--- src/rtl/bumpy_play_controller.sv ---
// Frame-level game sequencer: captures one move command per frame from raw keys, forwards brick
// collisions, and runs the death / respawn / level-done / game-over flow for the motion block.
module bumpy_play_controller #(
    parameter int unsigned LIVES_INIT   = 3,
    parameter int unsigned LIVES_W      = 2,
    parameter int unsigned DEATH_FRAMES = 30
) (
    input  logic               clk,
    input  logic               resetN,
    input  logic               startOfFrame,
    input  logic               rightN,
    input  logic               leftN,
    input  logic               jumpN,
    input  logic               brickHit,
    input  logic               hazardHit,
    input  logic               goalHit,
    input  logic [3:0]         HitEdgeCode,
    output logic               rightCmdN,
    output logic               leftCmdN,
    output logic               jumpCmdN,
    output logic               collisionOut,
    output logic [3:0]         hitEdgeOut,
    output logic               moveResetN,
    output logic [LIVES_W-1:0] lives,
    output logic               levelDone,
    output logic               gameOver
);

    typedef enum logic [2:0] {
        StPlay,
        StDying,
        StRespawn,
        StLevelDone,
        StGameOver
    } state_t;

    localparam logic [LIVES_W-1:0] LivesInit = LIVES_W'(LIVES_INIT);
    localparam logic [LIVES_W-1:0] LivesOne  = LIVES_W'(1);
    localparam logic [5:0]         DeathLast = 6'(DEATH_FRAMES - 1);

    state_t     state;
    logic       right_prev;
    logic       left_prev;
    logic       jump_prev;
    logic       pend_valid;
    // Commands are one-hot {jump, right, left}; all-zero means no command.
    logic [2:0] pend_cmd;
    logic [2:0] issue_cmd;
    logic [2:0] new_cmd;
    logic [5:0] frame_cnt;
    logic       right_fall;
    logic       left_fall;
    logic       jump_fall;

    assign right_fall = right_prev & ~rightN;
    assign left_fall  = left_prev & ~leftN;
    assign jump_fall  = jump_prev & ~jumpN;

    always_comb begin
        new_cmd = 3'b000;
        if (jump_fall) begin
            new_cmd = 3'b100;
        end else if (right_fall) begin
            new_cmd = 3'b010;
        end else if (left_fall) begin
            new_cmd = 3'b001;
        end
    end

    always_ff @(posedge clk or negedge resetN) begin
        if (!resetN) begin
            state        <= StPlay;
            right_prev   <= 1'b1;
            left_prev    <= 1'b1;
            jump_prev    <= 1'b1;
            pend_valid   <= 1'b0;
            pend_cmd     <= 3'b000;
            issue_cmd    <= 3'b000;
            frame_cnt    <= 6'd0;
            rightCmdN    <= 1'b1;
            leftCmdN     <= 1'b1;
            jumpCmdN     <= 1'b1;
            collisionOut <= 1'b0;
            hitEdgeOut   <= 4'b0000;
            moveResetN   <= 1'b1;
            lives        <= LivesInit;
            levelDone    <= 1'b0;
            gameOver     <= 1'b0;
        end else begin
            right_prev   <= rightN;
            left_prev    <= leftN;
            jump_prev    <= jumpN;
            moveResetN   <= 1'b1;
            collisionOut <= 1'b0;
            hitEdgeOut   <= 4'b0000;
            rightCmdN    <= 1'b1;
            leftCmdN     <= 1'b1;
            jumpCmdN     <= 1'b1;

            unique case (state)
                StPlay: begin
                    collisionOut <= brickHit;
                    hitEdgeOut   <= brickHit ? HitEdgeCode : 4'b0000;
                    if (hazardHit) begin
                        state      <= StDying;
                        pend_valid <= 1'b0;
                        pend_cmd   <= 3'b000;
                        issue_cmd  <= 3'b000;
                        frame_cnt  <= 6'd0;
                    end else if (goalHit) begin
                        state      <= StLevelDone;
                        levelDone  <= 1'b1;
                        pend_valid <= 1'b0;
                        pend_cmd   <= 3'b000;
                        issue_cmd  <= 3'b000;
                    end else begin
                        jumpCmdN  <= ~issue_cmd[2];
                        rightCmdN <= ~issue_cmd[1];
                        leftCmdN  <= ~issue_cmd[0];
                        if (startOfFrame) begin
                            // Transfer first; an edge on this same clk refills pending.
                            issue_cmd  <= pend_valid ? pend_cmd : 3'b000;
                            pend_valid <= (new_cmd != 3'b000);
                            pend_cmd   <= new_cmd;
                        end else if (!pend_valid && (new_cmd != 3'b000)) begin
                            pend_valid <= 1'b1;
                            pend_cmd   <= new_cmd;
                        end
                    end
                end

                StDying: begin
                    if (startOfFrame) begin
                        if (frame_cnt == DeathLast) begin
                            frame_cnt <= 6'd0;
                            if (lives <= LivesOne) begin
                                lives    <= '0;
                                gameOver <= 1'b1;
                                state    <= StGameOver;
                            end else begin
                                lives      <= lives - LivesOne;
                                moveResetN <= 1'b0;
                                state      <= StRespawn;
                            end
                        end else begin
                            frame_cnt <= frame_cnt + 6'd1;
                        end
                    end
                end

                StRespawn: begin
                    state <= StPlay;
                end

                StLevelDone: begin
                    if (jump_fall) begin
                        moveResetN <= 1'b0;
                        levelDone  <= 1'b0;
                        state      <= StPlay;
                    end
                end

                StGameOver: begin
                    if (jump_fall) begin
                        moveResetN <= 1'b0;
                        gameOver   <= 1'b0;
                        lives      <= LivesInit;
                        state      <= StPlay;
                    end
                end

                default: begin
                    state <= StPlay;
                end
            endcase
        end
    end

endmodule
--- config.mk ---
export PLATFORM = ihp-sg13g2
export DESIGN_NAME = bumpy_play_controller
export DESIGN_NICKNAME = d
export VERILOG_FILES = /design/src/rtl/bumpy_play_controller.sv
export SDC_FILE = /design/constraint.sdc
export NUM_CORES = 1
export LEC_CHECK = 0
export BUFFER_PORTS_ARGS = -buffer_cell sg13g2_buf_2
export CORE_ASPECT_RATIO = 1.2
export CORE_MARGIN = 25
export CORE_UTILIZATION = 45
export CTS_BUF_LIST = sg13g2_buf_8 sg13g2_buf_16
export DETAILED_ROUTE_END_ITERATION = 12
export PLACE_DENSITY = 0.7
export SLEW_MARGIN = 20
export SYNTH_ARGS = -nofsm -noshare
export SYNTH_HDL_FRONTEND = slang
export SYNTH_SLANG_ARGS = --single-unit
export TNS_END_PERCENT = 10
--- constraint.sdc ---
create_clock -name clk -period 0.9 [get_ports clk]
set_input_delay 0.18 -clock clk [delete_from_list [all_inputs] [get_ports clk]]
set_output_delay 0.18 -clock clk [all_outputs]
set_load 0.01 [all_outputs]
==> run summary, run 1 <==
sequential area share after synthesis -> 55.4%
initial antenna violation count -> 0
setup TNS -> -0.0193 ns
crit path max fanout -> 8
post-route insts no fill -> 232
R2R depth -> 6
Final Cell Area -> 3550 um2
IO Port Bufs -> 25
Yosys top cell by area -> dfrbpq_1
Residual DRC -> 0
Syn Nets -> 179
Slew Limit Fails -> 0
Post-Syn Instances -> 166
Hold Worst Slack -> 0.128 ns
Routed WL per cell -> 24.4 um
clock latency on the worst-skew pair -> 0.17 ns
Final Setup Violations -> 1
via count -> 1424
dominant cells by area after synthesis -> dfrbpq_1 (55%), nand4_1 (4.6%), o21ai_1 (4.2%)
first-pass GRT wire length -> 8.61 mm
TritonCTS clock tree -> built
Tightest Pin Transition -> 0.197 ns
post-synth cell types -> 29
Syn Area/Cell -> 17.1 um2
DP HPWL -> 4.44 mm
dpl cells -> 220
row count -> 22
nets -> 247
final worst slack -> -0.0193 ns
critical path data arrival time -> 0.95 ns
failing checks -> negative setup slack
max-cap violation count -> 0
core area -> 5950 um2
die width -> 122 um
post-route ant nets -> 0
fin crit share -> 102%
Power Total -> 4.76 mW
most frequent cells in the layout -> buf_2 (31), buf_1 (29), dfrbpq_1 (28), inv_1 (15), o21ai_1 (13)
peak supply drop -> 9.76 mV
Num CTS Buffers -> 9
total grt overflow -> 0
Synth Register Bits -> 32
Fin. Hold Viols -> 0
Slew Limit Headroom -> 92.1%
area grow syn2layout -> 25.3%
largest net degree at the start of global routing -> 9
Critical Path Start Type -> flop
via/cell ratio -> 6.14
die extent in y -> 137 um
pre-CTS setup slack -> -0.0419 ns
fmax -> 1.09 GHz
Hold/Removal Path Class -> input pin to flop
H-tree depth -> 3
leakage -> 169 nW
max-fanout violation count -> 0
CP required -> 0.93 ns
clock sinks -> 32
RSZ-0062 raised after global routing -> true
clk slew on worst S/H paths -> 0.03 ns
synthesized area -> 2830 um2
kind of end point of the critical path -> flop
Routed WL -> 5.66 mm
outcome -> complete, but fails checks
deepest clock path buffer count -> 2
Antenna Diode Count -> 0
vias in the first global route -> 1366
crit path time final -> 0.919 ns
area post-placement -> 3250 um2
layout filler cell count -> 335
Initial Utilization -> 47.6%
hold_buf cts -> 0
Hold Path Depth -> 2
top-area cell type share of the netlist area -> 55.4%
n_taps -> 0
DIE AREA -> 16800 um2
skew final -> 0.00268 ns
PwrDens -> 1340 nW/um2
Ports -> 26
Synth warnings -> 1
CP Class -> flop to flop
CTS root buf -> buf_8
share of cells above drive strength 1 -> 25.0%
commonest non-fill, non-tap cell in the layout -> buf_2
all-layer global routing usage -> 4.61%
Placer Congestion -> 0.460
DRT Pass-1 Iters -> 4
DR iter-0 viols -> 97
fin util -> 59.6%
## cells by family (layout without fill, tap and decap cells)
family	Yosys count	in the layout	share of synthesized area [%]
AO/OA/AOI/OAI	26	26	9.10
multiplexers	1	1	0.641
buffers and inverters	20	86	5.64
XOR/XNOR	1	1	0.513
AND/OR/NAND/NOR	86	86	28.7
flip-flops	32	32	55.4
## worst max-delay path: stages (launching register included)
cell	delay, ns
dfrbpq_2	0.22
buf_1	0.08
nand2b_1	0.08
buf_2	0.11
nor3_1	0.12
a22oi_1	0.11
o21ai_1	0.06
## cell type report
class	instances	area [um2]	area share (%)
Timing Repair Buffer	62	539	15.2
Multi-Input combinational cell	114	1140	32.1
Sequential cell	32	1570	44.4
Inverter	15	81.6	2.30
Clock buffer	9	212	5.98
## Yosys cell counts
library cell and instances:
dfrbpq_1 32, inv_1 15, o21ai_1 13, nand4_1 12, nand2_1 10, nand3_1 10, nor2_1 10, and2_1 9
nor2b_1 9, nor3_1 8, a21oi_1 5, nand2b_1 5, a21o_1 4, a22oi_1 4, and4_1 2, buf_8 2
nor2b_2 2, or2_1 2, or4_1 2, and3_1 1, buf_1 1, buf_2 1, buf_4 1, mux2_1 1
nor2_2 1, nor3_2 1, nor4_1 1, or3_1 1, xor2_1 1
## worst paths after layout
| path | to | slack, ns | start |
|---|---|---|---|
| worst max-delay path | frame_cnt[4] | -0.02 | state[0] |
| worst min-delay path | right_prev | 0.13 | rightN |
| worst max register to register | frame_cnt[4] | -0.02 | state[0] |
| worst min register to register | leftCmdN | 0.27 | issue_cmd[0] |
| max in group asynchronous | left_prev | 0.40 | resetN |
| min in group asynchronous | state[2] | 0.23 | resetN |
## what timing repair did
action,in CTS,in global routing
setup endpoints to repair,15,23
pin swaps,1,12
cloned,0,0
gates resized for setup,4,11
setup buffers,1,2
## power by group
part / internal [mW] / total, mW / switching (mW)
Sequential: 2.35 / 2.52 / 0.162
Clock: 0.731 / 1.12 / 0.392
Combinational: 0.538 / 1.12 / 0.584
## layer usage
metal,vias up,wire (um),global-route usage (%)
Metal5,-,0,0
Metal3,73,1910,6.03
Metal4,0,414,0.215
Metal2,618,3330,13.1
Metal1,733,-,-
## registers in the layout, indices dropped and copies added (netlist names)
register,cells
state,3
right_prev,1
lives,2
moveResetN,1
leftCmdN,1
levelDone,1
issue_cmd,3
pend_cmd,3
pend_valid,1
jump_prev,1
hitEdgeOut,4
jumpCmdN,1
rightCmdN,1
collisionOut,1
frame_cnt,6
left_prev,1
gameOver,1
(Power assumes the default switching activity.)
==> run 2: changes to the inputs <==
- RECOVER_POWER: unset -> 100
==> run 2 against run 1 <==
The flow still finishes with violations (negative setup slack). Clock-buffer cell count unchanged. Fmax shrank 1.5%. Die area did not move. Via count shrank 0.63%. Worst setup slack worse by 0.014 ns. Critical path type unchanged. Largest cell class unchanged.
==> run summary, run 2 (synthesized netlist as in run 1, its figures left out) <==
crit path time final -> 0.933 ns
Top reg by flops -> frame_cnt
register area -> 1570 um2
initial antenna violation count -> 0
Routed WL -> 5.67 mm
RSZ-0062 raised after global routing -> true
DIE AREA -> 16800 um2
R2R Path End -> frame_cnt[4]
H-tree depth -> 3
Worst R2R Setup Slack -> -0.03 ns
Final Setup Violations -> 1
PwrDens -> 1350 nW/um2
critical path data arrival time -> 0.97 ns
share of cells above drive strength 1 -> 16.8%
Tightest Pin Transition -> 0.207 ns
fmax -> 1.07 GHz
failing checks -> negative setup slack
layout filler cell count -> 344
DP HPWL -> 4.44 mm
leakage -> 169 nW
most frequent cells in the layout -> buf_1 (47), dfrbpq_1 (28), inv_1 (15), o21ai_1 (13), buf_2 (13)
TritonCTS clock tree -> built
peak supply drop -> 9.81 mV
fin crit share -> 104%
Hold/Removal Path Class -> input pin to flop
core area -> 5950 um2
vias in the first global route -> 1366
GR Util Metal4 -> 0.215%
clock latency on the worst-skew pair -> 0.17 ns
fin util -> 59.0%
via/cell ratio -> 6.10
Metal2 Use GR -> 13.1%
deepest clock path buffer count -> 2
GRT busiest layer -> Metal2
final worst slack -> -0.0332 ns
Slew Limit Fails -> 0
clk slew on worst S/H paths -> 0.03 ns
worst path cell trace -> buf_1 > nand2b_1 > buf_1 > nor3_1 > a22oi_1 > o21ai_1
Worst R2R Start -> state[0]
via count -> 1415
top flop regs -> frame_cnt (6), hitEdgeOut (4)
Antenna Diode Count -> 0
Metal3 Resource Use GR -> 6.03%
Critical Path Start Type -> flop
critical path's slowest cell -> dfrbpq_2
CP Class -> flop to flop
Fin. Hold Viols -> 0
Hold Path Depth -> 2
pre-CTS setup slack -> -0.0419 ns
Residual DRC -> 0
CP required -> 0.93 ns
Routed WL per cell -> 24.4 um
kind of end point of the critical path -> flop
Ports -> 26
CTS root buf -> buf_8
Power Total -> 4.74 mW
R2R depth -> 6
area grow syn2layout -> 23.9%
Slew Limit Headroom -> 91.7%
Num CTS Buffers -> 9
row count -> 22
max FFs per register -> 6
multi-input logic area -> 1130 um2
crit path max fanout -> 8
commonest non-fill, non-tap cell in the layout -> buf_1
most frequent CP cell -> buf_1
Initial Utilization -> 47.6%
clock sinks -> 32
first-pass GRT wire length -> 8.61 mm
nets -> 247
n_taps -> 0
IO Port Bufs -> 25
total grt overflow -> 0
post-route ant nets -> 0
largest net degree at the start of global routing -> 9
max-fanout violation count -> 0
Placer Congestion -> 0.460
die extent in y -> 137 um
hold_buf cts -> 0
DRT Pass-1 Iters -> 4
largest incremental delay on the critical path -> 0.22 ns
skew final -> 0.00248 ns
all-layer global routing usage -> 4.61%
DR iter-0 viols -> 72
hold endpoint -> left_prev
die width -> 122 um
outcome -> complete, but fails checks
max-cap violation count -> 0
hold_sp -> leftN
## run 2: cell types whose count changed in the layout (fill, tap and decap cells not counted)
cell	before	now
nor3_1	6	7
nor3_2	3	2
buf_2	31	13
buf_1	29	47
## run 2: repair_timing
item,in CTS,in global routing
setup buffers,1,2
pin swaps,1,12
setup endpoints to repair,15,23
gates resized for setup,4,11
## run 2: worst max-delay path by stage
| stage | from | end | slack, ns |
|---|---|---|---|
| floorplan | state[2] | issue_cmd[0] | -0.006 |
| global route | state[0] | frame_cnt[4] | -0.08 |
| detailed placement | jumpN | pend_cmd[1] | -0.04 |
| CTS | state[1] | pend_cmd[1] | -0.01 |
| finish | state[0] | frame_cnt[4] | -0.03 |
| global placement | state[2] | levelDone | -0.01 |
## run 2: worst max-delay path, delay by kind of cell (launching register included)
| kind | cells | cell delay (ns) |
|---|---|---|
| buf+inv | 2 | 0.20 |
| simple gates | 2 | 0.21 |
| flops | 1 | 0.22 |
| compound gates | 2 | 0.17 |
## run 2: layout make-up
type | count | share of cell area [%]
timing repair buffer | 62 | 14.4
inverter | 15 | 2.33
clock buffer | 9 | 6.05
sequential | 32 | 44.9
multi-input combinational | 114 | 32.3
## run 2: power breakdown
group,internal (mW),switching [mW]
Combinational,0.514,0.585
Clock,0.731,0.391
Sequential,2.35,0.161
Total,3.60,1.14
## run 2: metal layers
| layer | vias to the layer above | wire length [um] |
|---|---|---|
| Metal4 | 0 | 317 |
| Metal2 | 626 | 3470 |
| Metal5 | - | 0 |
| Metal3 | 57 | 1880 |
| Metal1 | 732 | - |
## run 2: metrics by stage
stage	hold slack [ns]	std cells	area (um2)	setup TNS, ns
6_report	0.135	232	3510	-0.0332
5_1_grt	0.138	232	3510	-0.593
2_1_floorplan	0.231	166	2830	-0.0174
3_5_place_dp	0.266	220	3250	-0.203
4_1_cts	0.122	230	3480	-0.0109
3_3_place_gp	0.261	220	3250	-0.0192
==> run 3: changes to the inputs <==
- CTS_BUF_LIST: sg13g2_buf_8 sg13g2_buf_16 -> sg13g2_buf_4 sg13g2_buf_8 sg13g2_buf_16
==> run 3 against run 2 <==
Die area is the same. Global-route usage down 0.10 points. Sequential share of layout area grew 1.2 points. Total power decreased by 10%. Register-to-register slack about the same. Final cell count increased by 0.43%. Fmax shrank 0.31%. Clock skew increased by 0.0040 ns. Sequential power is essentially flat. Largest cell class unchanged. First-iteration DRC count up 15%. Wire length down 0.78%. The flow still finishes with violations (negative setup slack).
==> run summary, run 3 (synthesized netlist as in run 1, its figures left out) <==
outcome -> complete, but fails checks
failing checks -> negative setup slack
vias in the first global route -> 1365
die extent in y -> 137 um
H-tree depth -> 3
row count -> 22
via/cell ratio -> 6.14
CTS root buf -> buf_4
kind of end point of the critical path -> flop
Worst R2R Setup Slack -> -0.04 ns
CP Class -> flop to flop
hold endpoint -> right_prev
max-fanout violation count -> 0
Ports -> 26
post-route insts no fill -> 233
Critical Path Start Type -> flop
clock latency on the worst-skew pair -> 0.22 ns
Antenna Diode Count -> 0
commonest non-fill, non-tap cell in the layout -> buf_1
Worst R2R Start -> state[2]
core area -> 5950 um2
skew final -> 0.00649 ns
max FFs per register -> 6
clk slew on worst S/H paths -> 0.04 ns
Routed WL -> 5.62 mm
TritonCTS clock tree -> built
share of cells above drive strength 1 -> 15.9%
area post-placement -> 3250 um2
area grow syn2layout -> 20.6%
clock sinks -> 32
R2R Path End -> frame_cnt[2]
DP HPWL -> 4.44 mm
die width -> 122 um
most frequent cells in the layout -> buf_1 (48), dfrbpq_1 (29), inv_1 (15), buf_2 (14), o21ai_1 (13)
DR iter-0 viols -> 83
R2R depth -> 5
initial antenna violation count -> 0
deepest clock path buffer count -> 2
Hold/Removal Path Class -> input pin to flop
Routed WL per cell -> 24.1 um
max-cap violation count -> 0
pre-CTS setup slack -> -0.0419 ns
Tightest Pin Transition -> 0.212 ns
post-route ant nets -> 0
peak supply drop -> 8.85 mV
Num CTS Buffers -> 9
Final Setup Violations -> 7
Initial Utilization -> 47.6%
Slew Limit Fails -> 0
top flop regs -> frame_cnt (6), hitEdgeOut (4)
Hold Worst Slack -> 0.0831 ns
fin crit share -> 104%
RSZ-0062 raised after global routing -> true
via count -> 1431
dpl cells -> 220
DRT Pass-1 Iters -> 4
Fin. Hold Viols -> 0
PwrDens -> 1250 nW/um2
hold_buf cts -> 0
DIE AREA -> 16800 um2
Final Cell Area -> 3410 um2
n_taps -> 0
Hold Path Depth -> 2
fin util -> 57.4%
crit path time final -> 0.936 ns
IO Port Bufs -> 25
first-pass GRT wire length -> 8.58 mm
final worst slack -> -0.0361 ns
CP required -> 1.00 ns
crit path max fanout -> 7
Slew Limit Headroom -> 91.5%
Placer Congestion -> 0.460
Residual DRC -> 0
leakage -> 172 nW
fmax -> 1.07 GHz
nets -> 248
total grt overflow -> 0
Top reg by flops -> frame_cnt
critical path data arrival time -> 1.04 ns
hold_sp -> rightN
largest net degree at the start of global routing -> 9
all-layer global routing usage -> 4.51%
## run 3: cell types whose count changed in the layout (fill, tap and decap cells not counted), sizes merged
cell	before	now
buf	71	72
## run 3: power breakdown
part | switching, mW | internal, mW
sequential | 0.159 | 2.34
combinational | 0.585 | 0.487
clock | 0.326 | 0.365
## run 3: layer usage
metal | track usage, % | wire, um
Metal5 | 0 | 0
Metal4 | 0.135 | 207
Metal3 | 6.03 | 1880
Metal2 | 12.7 | 3530
## run 3: area by class of cell
cell class | count | area, um2
Fill cell | 349 | 2530
Sequential cell | 32 | 1570
Multi-Input combinational cell | 114 | 1130
Timing Repair Buffer | 63 | 499
Clock buffer | 9 | 131
Inverter | 15 | 81.6
## run 3: worst max path at each step
stage | startpoint | slack [ns] | endpoint
final | state[2] | -0.04 | frame_cnt[2]
after global routing | state[2] | -0.09 | frame_cnt[2]
after CTS | state[2] | 0.002 | pend_cmd[1]
after detailed placement | jumpN | -0.04 | pend_cmd[1]
after global placement | state[2] | -0.01 | levelDone
after floorplan | state[2] | -0.006 | issue_cmd[0]
## run 3: through the flow
step	total power, mW	TNS [ns]
floorplan	3.14	-0.0174
global placement	3.49	-0.0192
detailed placement	3.55	-0.203
CTS	4.26	0
global route	4.46	-1.01
finish	4.26	-0.137
## run 3: what timing repair did
action / in CTS / in global routing
gates resized for setup: 7 / 3
pin swaps: 2 / 3
setup buffers: 1 / 3
endpoints found under the setup margin: 18 / 22
## run 3: critical path, cell delays in order, from the launching register on
cell and delay, ns:
dfrbpq_2 0.22, buf_1 0.09, nor2b_2 0.06, nand2b_1 0.16, or4_1 0.25, nand3_1 0.05
